## src/rtl/sqrt_seq_pkg.sv

```systemverilog
// ---------------------------------------------------------------------------
// sqrt_seq_pkg
// Shared definitions for the sequencer that drives a squareroot_f32 unit.
//   state_e     : FSM state encoding (IDLE / LOAD / RUN / DONE)
//   QNAN_F32    : canonical quiet NaN returned when the unit never answers
//   CNT_W       : width of the shared LOAD/RUN cycle counter
// ---------------------------------------------------------------------------
package sqrt_seq_pkg;

  typedef enum logic [1:0] {
    ST_IDLE = 2'd0,
    ST_LOAD = 2'd1,
    ST_RUN  = 2'd2,
    ST_DONE = 2'd3
  } state_e;

  localparam logic [31:0] QNAN_F32 = 32'h7fc0_0000;

  localparam int CNT_W = 8;

endpackage : sqrt_seq_pkg

```

## src/rtl/sqrt_f32_seq.sv

```systemverilog
// ---------------------------------------------------------------------------
// sqrt_f32_seq
// Sequencer wrapped around an externally instantiated squareroot_f32 unit.
// An operand is accepted on a valid/ready handshake, the unit is held in its
// load state (sq_rst=1) for HOLD_CYCLES cycles, then released to compute.
// The first rdy seen after release is ignored because it may be left over
// from the previous operation. If no qualified rdy arrives within TIMEOUT
// RUN cycles the operation is aborted and a quiet NaN is returned with
// out_timeout set. Results are held until the downstream consumer accepts.
//
// Parameters
//   HOLD_CYCLES : cycles sq_rst is held high per operand (1..15)
//   TIMEOUT     : maximum RUN cycles waiting for sq_rdy (4..255)
//
// Ports
//   clk, rst              : clock, synchronous active-high reset
//   in_valid/in_ready     : operand handshake, in_a is the f32 operand
//   sq_rst, sq_a          : load/start and operand towards squareroot_f32
//   sq_rdy, sq_sqrt       : ready flag and result from squareroot_f32
//   out_valid/out_ready   : result handshake
//   out_sqrt, out_timeout : registered result and abort qualifier
//   busy                  : high while loading or computing
// ---------------------------------------------------------------------------
module sqrt_f32_seq
  import sqrt_seq_pkg::*;
#(
  parameter int HOLD_CYCLES = 1,
  parameter int TIMEOUT     = 32
) (
  input  logic        clk,
  input  logic        rst,
  input  logic        in_valid,
  output logic        in_ready,
  input  logic [31:0] in_a,
  output logic        sq_rst,
  output logic [31:0] sq_a,
  input  logic        sq_rdy,
  input  logic [31:0] sq_sqrt,
  output logic        out_valid,
  input  logic        out_ready,
  output logic [31:0] out_sqrt,
  output logic        out_timeout,
  output logic        busy
);

  // Terminal counts, sized to the counter so the compares are width-exact.
  localparam logic [CNT_W-1:0] HOLD_LAST    = CNT_W'(HOLD_CYCLES - 1);
  localparam logic [CNT_W-1:0] TIMEOUT_LAST = CNT_W'(TIMEOUT - 1);

  state_e           state_q;
  logic [CNT_W-1:0] cnt_q;
  logic [31:0]      sq_a_q;
  logic [31:0]      out_sqrt_q;
  logic             out_timeout_q;
  logic             out_valid_q;

  // A qualified rdy: the unit says done and this is not the first RUN cycle,
  // where a rdy may still be asserted from the operation before.
  logic rdy_qualified;
  assign rdy_qualified = sq_rdy && (cnt_q != '0);

  // -------------------------------------------------------------------------
  // FSM, counter and datapath registers.
  // NOTE: every register here is assigned with <= so all of them update
  // together from the values present before the edge; blocking assignments
  // would let a later statement see an already-updated state or counter.
  // -------------------------------------------------------------------------
  always_ff @(posedge clk) begin
    if (rst) begin
      state_q       <= ST_IDLE;
      cnt_q         <= '0;
      sq_a_q        <= '0;
      out_sqrt_q    <= '0;
      out_timeout_q <= 1'b0;
      out_valid_q   <= 1'b0;
    end else begin
      case (state_q)
        ST_IDLE: begin
          if (in_valid) begin
            sq_a_q  <= in_a;
            cnt_q   <= '0;
            state_q <= ST_LOAD;
          end
        end

        ST_LOAD: begin
          if (cnt_q == HOLD_LAST) begin
            cnt_q   <= '0;
            state_q <= ST_RUN;
          end else begin
            cnt_q <= cnt_q + 1'b1;
          end
        end

        ST_RUN: begin
          cnt_q <= cnt_q + 1'b1;
          // A genuine result takes priority over the timeout in the same
          // cycle, so the rdy check is evaluated first.
          if (rdy_qualified) begin
            out_sqrt_q    <= sq_sqrt;
            out_timeout_q <= 1'b0;
            out_valid_q   <= 1'b1;
            state_q       <= ST_DONE;
          end else if (cnt_q == TIMEOUT_LAST) begin
            out_sqrt_q    <= QNAN_F32;
            out_timeout_q <= 1'b1;
            out_valid_q   <= 1'b1;
            state_q       <= ST_DONE;
          end
        end

        ST_DONE: begin
          if (out_ready) begin
            out_valid_q <= 1'b0;
            if (in_valid) begin
              // Back-to-back: the next operand is taken in the same cycle
              // the result is consumed, skipping IDLE.
              sq_a_q  <= in_a;
              cnt_q   <= '0;
              state_q <= ST_LOAD;
            end else begin
              state_q <= ST_IDLE;
            end
          end
        end

        default: begin
          state_q <= ST_IDLE;
        end
      endcase
    end
  end

  // -------------------------------------------------------------------------
  // Outputs decoded from the state register. in_ready in DONE follows
  // out_ready so a new operand can be accepted while the result drains.
  // -------------------------------------------------------------------------
  assign in_ready    = (state_q == ST_IDLE) || ((state_q == ST_DONE) && out_ready);
  assign busy        = (state_q == ST_LOAD) || (state_q == ST_RUN);
  assign sq_rst      = (state_q != ST_RUN);
  assign sq_a        = sq_a_q;
  assign out_valid   = out_valid_q;
  assign out_sqrt    = out_sqrt_q;
  assign out_timeout = out_timeout_q;

endmodule : sqrt_f32_seq
```

## config.mk

```make
export PLATFORM = asap7
export DESIGN_NAME = sqrt_f32_seq
export DESIGN_NICKNAME = d
export VERILOG_FILES = /design/src/rtl/sqrt_seq_pkg.sv /design/src/rtl/sqrt_f32_seq.sv
export SDC_FILE = /design/constraint.sdc
export NUM_CORES = 1
export LEC_CHECK = 0
export BUFFER_PORTS_ARGS = -buffer_cell BUFx2_ASAP7_75t_R
export CORE_ASPECT_RATIO = 0.9
export CORE_UTILIZATION = 54
export CORNER = TC
export DETAILED_ROUTE_END_ITERATION = 10
export GPL_ROUTABILITY_DRIVEN = 0
export PLACE_DENSITY = 0.95
export SLEW_MARGIN = 20
export SYNTH_ARGS = -nofsm -noshare
export SYNTH_HDL_FRONTEND = slang
export SYNTH_SLANG_ARGS = --single-unit
```

## constraint.sdc

```tcl
# times in ps, capacitances in fF
create_clock -name clk -period 753 [get_ports clk]
set_clock_uncertainty 20 [all_clocks]
set_input_delay 112.95 -clock clk [delete_from_list [all_inputs] [get_ports clk]]
set_output_delay 112.95 -clock clk [all_outputs]
set_load 0.5 [all_outputs]
```

# Word level (Yosys, flattened, before mapping)
# Cells that the tools add are included.
[op_classes] n_addsub=1 n_mul=0 n_div=0 n_lt_le_gt_ge=0 eq_ne=9 shifts=0 mux=21 bitwise=0 n_reduce_logical=14
[op_table] op="$mux 32" count=4
[op_table] op="$pmux 32 s2" count=1
[op_table] op="$pmux 8 s4" count=1
[op_table] op="$mux 8" count=3
[op_table] op="$mux 2" count=5
[op_table] op="$add 8x1->8 const B" count=1
[op_table] op="$eq 8x5->1 const B" count=1
[op_table] op="$logic_not 8->1" count=1
[op_table] op="$ne 2x2->1 const B" count=4
[op_table] op="$pmux 2 s4" count=1
[op_table] op="$reduce_bool 8->1" count=1
[op_table] op="$reduce_bool 2->1" count=3
[op_table] op="$mux 1" count=5
[op_table] op="$eq 2x2->1 const B" count=2
[op_table] op="$reduce_and 2->1" count=2
[op_table] op="$reduce_and 4->1" count=1
[op_table] op="$ne 3x3->1 const B" count=1
[op_table] op="$reduce_and 3->1" count=1
[op_table] op="$eq 2x1->1 const B" count=1
[op_table] op="$logic_and 1x1->1" count=2
[op_table] op="$logic_not 2->1" count=1
[op_table] op="$logic_or 1x1->1" count=2
[op_table] op="$pmux 1 s2" count=1
[word_totals] regBits=76 latch_bits=0 mem_bits_rw=0 rom_bits=0 in_bits=69 out_inout_bits=69 wordCells=51 mem_count=0

# Logic depth before layout (Yosys ltp)
# Gate-level depths: netlist of run 1.
[logic_depth] word_depth=4 depth_mapped=7 depth_no_buf=5

# Worst setup path before layout of run 1
# Ideal clock, no wire load.
[synth_timing] kind="input -> output" start="in out_ready" end="out in_ready" arrival_time_ps=176.4 t_required_ps=620.0 setup_slack_ps=443.7 path_stages=3 path_buffers=2 path_cell_list="AO21x1 -> BUFx6f -> BUFx6f"
[synth_between] elab_chain_cells=2
[synth_lines] element="from (decl)" line_no="sqrt_f32_seq.sv:40" source="input logic out_ready,"
[synth_lines] element="$logic_and 1x1->1" line_no="sqrt_f32_seq.sv:138" source="assign in_ready = (state_q == ST_IDLE) || ((state_q == ST_DONE) && out_ready);"
[synth_lines] element="$logic_or 1x1->1" line_no="sqrt_f32_seq.sv:138"
[synth_lines] element="to (decl)" line_no="sqrt_f32_seq.sv:33" source="output logic in_ready,"
# Every way passes these cells.

# Worst setup path in the final report of run 1
[layout_timing] start="reg state_q[0]" end="out in_ready"
[layout_between] elab_chain_cells=3 elab_cells_between_ends=4 classes_between="eq/ne: 1; reduce/logical: 3"
[layout_lines] element="from (decl)" line_no="sqrt_f32_seq.sv:50" source="state_e state_q;"
[layout_lines] element="from (signal assigned)" line_no="sqrt_f32_seq.sv:70" source="state_q <= ST_IDLE;"
[layout_lines] element="from (signal assigned)" line_no="sqrt_f32_seq.sv:82" source="state_q <= ST_LOAD;"
[layout_lines] element="from (signal assigned)" line_no="sqrt_f32_seq.sv:89" source="state_q <= ST_RUN;"
[layout_lines] element="$eq 2x2->1" line_no="sqrt_f32_seq.sv:138"
[layout_lines] element="$logic_and 1x1->1" line_no="sqrt_f32_seq.sv:138"
[layout_lines] element="$logic_or 1x1->1 *" line_no="sqrt_f32_seq.sv:138"
# Mark *: on every way between the ends. The rest lies on a longest branch, timed or not.

==> impl_metrics.tcl, run 1 <==
set metrics [dict create \
    report.final.slew_viol_count 0 \
    netlist_area_um2 46.5 \
    fillers 379 \
    max_cap_viol_count 0 \
    numPortBuffers 137 \
    syn_nets 414 \
    die_y_um 10.8 \
    fmax_mhz 2170 \
    fin_nets 537 \
    dr_total_vias 3653 \
    ios 138 \
    htreeDepth 3 \
    postSynthCellCount 345 \
    ys_ff_latch 76 \
    crit_type "reg -> out" \
    cts_tree "done" \
    cts.sinks 76 \
    grt_pass1_vias 3417 \
    max-vdd-ir-drop_v 0.00189 \
    maxSlewHeadroom_pct 36.6 \
    drt_pass1_iterations 4 \
    seqPwrFrac_pct 45.9 \
    postCtsSetupBuffers 0 \
    crit_path_max_fanout 16 \
    syn_avg_cell_area_um2 0.135 \
    ys_seq_area_share_pct 47.6 \
    syn2layout_area_growth_pct 24.9 \
    drc 0 \
    start_util_pct 55.4 \
    seq_area_um2 22.2 \
    hold_path_class "reg -> reg" \
    startpoint_type "flop" \
    cts_root_buf "BUFx2" \
    drive_gt1_share_pct 44.2 \
    leakage_nw 51.1 \
    reg2regPathDepth 6 \
    routedWlPerCell_um 1.83 \
    arrival_ps 328 \
    cts.repair.resized 0 \
    dpl.hpwl_um 726 \
    rsz0062_at_grt "false" \
    grt_pass1_wl_um 1520 \
    p_int_w 0.000227 \
    row_count 32 \
    power_w 0.000315 \
    period_minus_slack_ps 461 \
    worst_pin_slew_ps 203 \
    post-route-util_pct 69.2 \
    core-area_um2 84.0 \
    min_path_cells 1 \
    status "completed" \
    finalSetupTns_ps 0 \
    crit_path_end_kind "primary output" \
    dr.first_iter.drc_count 159 \
    finalHoldViolations 0 \
    viasPerCell 6.80 \
    yosys_warnings 1 \
    hold_buffers 0 \
    sw_frac_of_total_pct 27.9 \
    antenna_cells 0 \
    grtUsageTotal_pct 9.29 \
    ant_nets 0 \
    pwr-share-comb_pct 26.5 \
    stdcell_area_um2 58.1 \
    grt_max_degree 38 \
    synth_top_flop_cell "DFFHQNx1" \
    die_area_um2 127 \
    crit_required_ps 620 \
    cts_buffer_depth 2 \
    place_area_um2 55.9 \
    path_clk_slew_ps 37 \
    finalCritPeriodShare_pct 61.3 \
    fp.dieW_um 11.8 \
    powerDensity_nw_per_um2 5410 \
    postSynth.asyncResetShare_pct 0 \
    grt_overflow 0 \
    net-switching-power_w 0.0000877 \
    synth.distinct_cells 28 \
    cts_buffers 9 \
    wl_um 982 \
    p_clk_share_pct 27.5 \
    clock_latency_ps 65 \
    multi_input_area_um2 18.0 \
    report.final.setup_viol 0 \
]
[final cells by class]
type | instances | share of cell area [%]
tap | 64 | 3.21
sequential | 76 | 38.1
clock inverter | 3 | 0.427
multi-input combinational | 155 | 31.0
clock buffer | 13 | 2.94
timing repair buffer | 140 | 17.8
inverter | 86 | 6.47
[worst max-delay path, stage by stage (launching register included)]
cell and delay [ps]:
DFFHQNx1 92, AND2x4 39, AO21x1 43, BUFx6f 35, BUFx6f 26, BUFx2 22
[power groups by stage]
stage	registers (W)	logic (W)	clock network, W
3_3_place_gp	0.000150	0.0000794	0
3_5_place_dp	0.000150	0.0000806	0
2_1_floorplan	0.000148	0.0000675	0
5_1_grt	0.000145	0.0000876	0.0000903
4_1_cts	0.000145	0.0000811	0.0000866
6_report	0.000145	0.0000834	0.0000866
[kinds of logic after synthesis]
logic type / Yosys count / synth area share, %
compound gates: 124 / 31.2
simple gates: 28 / 6.46
buf+inv: 114 / 13.7
xor+xnor: 3 / 1.03
flops: 76 / 47.6
[worst paths after layout]
check	startpoint	end	slack, ps
max	state_q[0]	in_ready	292
min	out_sqrt[25]	out_sqrt[25]	36
max reg2reg	state_q[0]	sq_a[29]	378
min reg2reg	out_sqrt[25]	out_sqrt[25]	36
[layout by cell type, fill, tap and decap left out]
cell type,netlist,final
OA21x2,3,3
AND2x2,6,6
AND3x1,5,5
AOI21x1,4,4
AO22x1,1,1
NOR2x1,6,6
OA211x2,35,35
AO32x1,24,24
OR5x1,1,1
OA31x2,1,1
AOI221x1,10,10
AND5x2,2,2
AOI211x1,4,4
NAND2x1,2,2
DFFHQNx1,76,76
AND2x4,1,1
AO21x1,39,39
INVx1,86,86
INVx3,0,2
XOR2x2,1,1
XNOR2x2,2,2
BUFx10,0,3
OAI21x1,3,3
NAND2x2,1,1
BUFx6f,6,2
OR2x2,1,1
INVx5,0,1
OR3x1,3,3
BUFx2,18,146
BUFx3,2,1
BUFx24,0,1
[metrics by stage]
stage	std cells	worst slack (ps)	hold slack [ps]
2_1_floorplan	345	444	35.2
3_3_place_gp	519	309	37.9
3_5_place_dp	519	308	38.3
4_1_cts	535	254	37.2
5_1_grt	537	279	39.4
6_report	537	292	36.2
[cell usage after synthesis (4+ instances only)]
cell | number | share of area [%]
AND2x2 | 6 | 1.1
AND3x1 | 5 | 0.94
AO21x1 | 39 | 7.3
AO32x1 | 24 | 6.0
AOI211x1 | 4 | 1.5
AOI21x1 | 4 | 1.0
AOI221x1 | 10 | 4.4
BUFx2 | 18 | 2.8
BUFx6f | 6 | 1.9
DFFHQNx1 | 76 | 48
INVx1 | 86 | 8.1
NOR2x1 | 6 | 1.1
OA211x2 | 35 | 8.8
[routing by layer]
layer / wire length [µm] / GRT usage (%) / vias up / part of all wire (%)
M7: 0 / 0 / - / 0
M6: 0 / 0 / 0 / 0
M5: 90 / 5.69 / 0 / 9.2
M4: 122 / 3.66 / 98 / 12
M3: 451 / 17.5 / 275 / 46
M2: 317 / 19.1 / 1860 / 32
M1: - / - / 1420 / -
[sequential cells by signal (all words and copies together) (netlist names)]
name,count
out_sqrt,32
state_q,2
out_timeout,1
cnt_q,8
sq_a,32
out_valid,1
(Power assumes the default switching activity.)
==> inputs of run 2 (changes only) <==
--- a/config.mk
+++ b/config.mk
@@ -7,11 +7,11 @@
 export LEC_CHECK = 0
 export BUFFER_PORTS_ARGS = -buffer_cell BUFx2_ASAP7_75t_R
 export CORE_ASPECT_RATIO = 0.9
-export CORE_UTILIZATION = 54
+export CORE_UTILIZATION = 50
 export CORNER = TC
 export DETAILED_ROUTE_END_ITERATION = 10
 export GPL_ROUTABILITY_DRIVEN = 0
-export PLACE_DENSITY = 0.95
+export PLACE_DENSITY = 0.9
 export SLEW_MARGIN = 20
 export SYNTH_ARGS = -nofsm -noshare
 export SYNTH_HDL_FRONTEND = slang
==> constraint.sdc (replaced) <==
# times in ps, capacitances in fF
create_clock -name clk -period 474 [get_ports clk]
set_clock_uncertainty 20 [all_clocks]
set_input_delay 71.1 -clock clk [delete_from_list [all_inputs] [get_ports clk]]
set_output_delay 71.1 -clock clk [all_outputs]
set_load 0.5 [all_outputs]
==> run 2 against run 1 <==
Against the previous run:
- register-to-register slack got worse by 270 ps
- design area rose by 1.3%
- sequential share of layout area fell by 0.47 points
- count of clock-buffer cells in the layout rose by 2
- power rose by 57%
- combinational power rose by 57%
- largest power group unchanged
- cell count rose by 2.6%
- critical path depth fell by 2
==> impl_metrics.tcl, run 2 (synthesis gave the netlist of run 1 again) <==
set metrics [dict create \
    p_clk_share_pct 27.0 \
    holdWs_ps 5.00 \
    m3_length_um 500 \
    multi_input_area_um2 18.0 \
    cts.sinks 76 \
    fp.dieW_um 12.2 \
    viasPerCell 6.69 \
    ios 138 \
    wl_m4_um 106 \
    seq_area_um2 22.2 \
    grt_pass1_vias 3498 \
    finalSetupTns_ps 0 \
    drc 0 \
    path_clk_slew_ps 39 \
    cts_root_buf "BUFx2" \
    layout.cells.most_common "BUFx2" \
    grt_max_degree 41 \
    sw_frac_of_total_pct 27.6 \
    maxSlewHeadroom_pct 39.5 \
    finalCritPeriodShare_pct 84.0 \
    report.final.slew_viol_count 0 \
    period_minus_slack_ps 398 \
    wl_m2_um 332 \
    worst-path-buf-inv 1 \
    report.final.setup_viol 0 \
    htreeDepth 3 \
    seqPwrFrac_pct 46.5 \
    cts_tree "done" \
    grt_pass1_wl_um 1590 \
    worst_pin_slew_ps 194 \
    cts.repair.resized 0 \
    crit_path_end_kind "primary output" \
    ant_nets 0 \
    cts_buffer_depth 2 \
    fmax_mhz 2510 \
    status "completed" \
    fin_nets 549 \
    die_y_um 11.1 \
    leakage_nw 51.5 \
    critical_path.startpoint "state_q[0]" \
    dr.first_iter.drc_count 100 \
    drt_pass1_iterations 4 \
    crit_required_ps 383 \
    grtUsageTotal_pct 9.01 \
    reg2reg_from "state_q[0]" \
    core-area_um2 90.0 \
    hold_path_class "in -> reg" \
    layoutNonFillerInstCount 551 \
    final_cell_mix "160 x BUFx2, 86 x INVx1, 76 x DFFHQNx1" \
    numPortBuffers 137 \
    row_count 33 \
    crit_type "reg -> out" \
    clock_latency_ps 65 \
    dpl.hpwl_um 782 \
    rsz0062_at_grt "false" \
    routedWlPerCell_um 1.86 \
    crit_path_max_fanout 17 \
    cts_buffers 9 \
    fillers 431 \
    antenna_cells 0 \
    max_cap_viol_count 0 \
    crit_slowest_cell "DFFHQNx1" \
    powerDensity_nw_per_um2 8390 \
    arrival_ps 307 \
    die_area_um2 136 \
    syn2layout_area_growth_pct 26.5 \
    dpl.cell_count 522 \
    path_cells "AND2x4, AO21x1, BUFx2" \
    start_util_pct 51.7 \
    wl_um 1030 \
    grt_overflow 0 \
    finalHoldViolations 0 \
    startpoint_type "flop" \
    min_from "sq_sqrt[31]" \
    cp_top_family "flip-flops" \
    pwr-share-comb_pct 26.5 \
    max-vdd-ir-drop_v 0.00265 \
    critPathMaxStageDelay_ps 96 \
    dr_total_vias 3684 \
    net-switching-power_w 0.000137 \
    p_int_w 0.000357 \
    drive_gt1_share_pct 45.6 \
]
## run 2: changes by cell type in the layout (fill, tap and decap cells not counted)
cell / delta
BUFx2: +14
BUFx3: +1
BUFx6f: -2
INVx5: -1
BUFx10: -1
INVx3: -1
BUFx4f: +2
## run 2: final timing paths
check                           cells past startpoint            to  slack (ps)
worst max register to register                      4       sq_a[9]         109
worst max-delay path                                3      in_ready          76
worst min-delay path                                2  out_sqrt[31]           5
worst min register to register                      1  out_sqrt[28]          37
## run 2: layer usage
layer | part of all wire [%] | GRT usage (%) | up-vias
M7 | 0 | 0 | -
M4 | 10 | 2.85 | 92
M1 | - | - | 1444
M5 | 8.5 | 5.56 | 0
M2 | 32 | 17.7 | 1860
M3 | 49 | 18.1 | 288
M6 | 0 | 0 | 0
## run 2: area by class of cell
| cell class | instances | area share [%] |
|---|---|---|
| inverter | 86 | 6.39 |
| sequential | 76 | 37.7 |
| tap | 66 | 3.27 |
| timing repair buffer | 152 | 18.9 |
| clock buffer | 15 | 3.07 |
| clock inverter | 1 | 0.124 |
| multi-input combinational | 155 | 30.6 |
## run 2: timing repair
action / CTS / global route
setup buffers: 0 / 0
hold endpoints to repair: 0 / 13
hold buffers: 0 / 13
## run 2: metrics by stage
step                      utilization (%)  setup WS, ps  area, µm²  power [W]
after floorplan                         -           209       46.5   0.000342
after global placement               62.2           125       56.0   0.000365
after detailed placement             62.2           121       56.0   0.000368
after CTS                            64.3          77.6       57.9   0.000493
after global routing                 65.4          63.3       58.8   0.000508
final                                65.4          75.7       58.8   0.000494
## run 2: power by group through the flow
stage | Sequential [W] | Combinational [W] | Clock, W
after floorplan | 0.000235 | 0.000107 | 0
after global placement | 0.000238 | 0.000127 | 0
after detailed placement | 0.000239 | 0.000129 | 0
after CTS | 0.000230 | 0.000130 | 0.000134
after global routing | 0.000231 | 0.000138 | 0.000140
final | 0.000230 | 0.000131 | 0.000133
==> inputs of run 3 (changes only) <==
==> constraint.sdc (replaced) <==
# times in ps, capacitances in fF
create_clock -name clk -period 387 [get_ports clk]
set_clock_uncertainty 20 [all_clocks]
set_input_delay 58.05 -clock clk [delete_from_list [all_inputs] [get_ports clk]]
set_output_delay 58.05 -clock clk [all_outputs]
set_load 0.5 [all_outputs]
==> run 3 against run 2 <==
Against the previous run:
- sequential power grew 22%
- first-iteration DRC count grew 6.0%
- power grew 28%
- combinational power grew 34%
- critical path type unchanged
- largest cell class unchanged
- largest power group unchanged
==> impl_metrics.tcl, run 3 (synthesis gave the netlist of run 1 again) <==
set metrics [dict create \
    post-place-ws_ps 70.9 \
    report.final.setup_viol 0 \
    fin_nets 606 \
    finalCritPeriodShare_pct 96.3 \
    dr_total_vias 3979 \
    rsz0062_at_grt "false" \
    powerDensity_nw_per_um2 9980 \
    crit_path_max_fanout 33 \
    finalHoldViolations 0 \
    grtUsageTotal_pct 10.0 \
    row_count 33 \
    drt_pass1_iterations 2 \
    dpl.cell_count 524 \
    grt_max_degree 58 \
    die_y_um 11.1 \
    cts.sinks 76 \
    htreeDepth 3 \
    finalSetupTns_ps 0 \
    syn2layout_area_growth_pct 36.1 \
    place_area_um2 56.2 \
    startpoint_type "flop" \
    leakage_nw 56.1 \
    max_cap_viol_count 0 \
    clock_latency_ps 64 \
    wl_um 1130 \
    final_cell_mix "213 x BUFx2, 86 x INVx1, 74 x DFFHQNx1" \
    start_util_pct 51.7 \
    stdcell_area_um2 63.3 \
    grt_pass1_vias 3897 \
    drc 0 \
    worst_pin_slew_ps 129 \
    fp.dieW_um 12.2 \
    cts_buffer_depth 2 \
    grt_pass1_wl_um 1760 \
    crit_type "reg -> out" \
    crit_required_ps 309 \
    path_clk_slew_ps 41 \
    antenna_cells 0 \
    ios 138 \
    cts_buffers 9 \
    period_minus_slack_ps 373 \
    layout.cells.most_common "BUFx2" \
    dpl.hpwl_um 740 \
    fin_ws_ps 14.2 \
    cts_tree "done" \
    crit_path_end_kind "primary output" \
    max-vdd-ir-drop_v 0.00425 \
    layoutNonFillerInstCount 608 \
    drive_gt1_share_pct 51.7 \
    r2r_setup_slack_ps 77 \
    routedWlPerCell_um 1.86 \
    cts_root_buf "BUFx2" \
    fillers 416 \
    fmax_mhz 2680 \
    crit_slowest_cell "DFFHQNx2" \
    maxSlewHeadroom_pct 59.6 \
    numPortBuffers 137 \
    holdWs_ps 6.72 \
    path_cells "AND2x4, AO21x1, BUFx4f, BUFx2" \
    ant_nets 0 \
    dr.first_iter.drc_count 106 \
    arrival_ps 295 \
    viasPerCell 6.54 \
    die_area_um2 136 \
    status "completed" \
    grt_overflow 0 \
    report.final.slew_viol_count 0 \
    critPathMaxStageDelay_ps 83 \
    hold_path_class "in -> reg" \
    core-area_um2 90.0 \
]
-- run 3: metal layers --
| metal | routed length [µm] | global-route usage (%) |
|---|---|---|
| M5 | 105 | 6.43 |
| M3 | 552 | 20.4 |
| M2 | 382 | 19.8 |
| M6 | 0 | 0 |
| M4 | 90 | 2.46 |
| M7 | 0 | 0 |
-- run 3: metrics by stage --
stage	power (W)	utilization [%]
after floorplan	0.000419	-
after global placement	0.000447	62.4
after detailed placement	0.000450	62.4
after CTS	0.000627	69.7
after global routing	0.000648	70.3
final	0.000631	70.3
-- run 3: area by class of cell --
type                            count  area [µm²]  share of cell area (%)
Sequential cell                    76        22.2                    35.1
Multi-Input combinational cell    155        18.0                    28.4
Timing Repair Buffer              209        15.4                    24.3
Inverter                           86        3.76                    5.94
Tap cell                           66        1.92                    3.04
Clock buffer                       13        1.81                    2.86
Clock inverter                      3       0.248                   0.392
-- run 3: report_power, final --
group | switching [W] | internal (W)
clock | 0.0000840 | 0.0000914
sequential | 0.0000112 | 0.000269
combinational | 0.0000809 | 0.0000949
total | 0.000176 | 0.000455
-- run 3: worst paths after layout --
check	start	end	depth (start not counted)
setup / recovery	state_q[0]	in_ready	4
hold / removal	sq_sqrt[18]	out_sqrt[18]	3
setup reg to reg	state_q[1]	out_sqrt[8]	5
hold reg to reg	out_sqrt[24]	out_sqrt[24]	1
-- run 3: what timing repair did --
item / in CTS / in global routing
pin swaps: 0 / 0
hold buffers: 61 / 5
endpoints found under the setup margin: 1 / 1
hold endpoints to repair: 61 / 5
setup buffers: 0 / 2
gates resized for setup: 1 / 3
-- run 3: critical path: cells and delay by family (launching register included) --
kind,cells,cell delay (ps)
flops,1,83
buf+inv,2,73
compound gates,1,34
simple gates,1,31
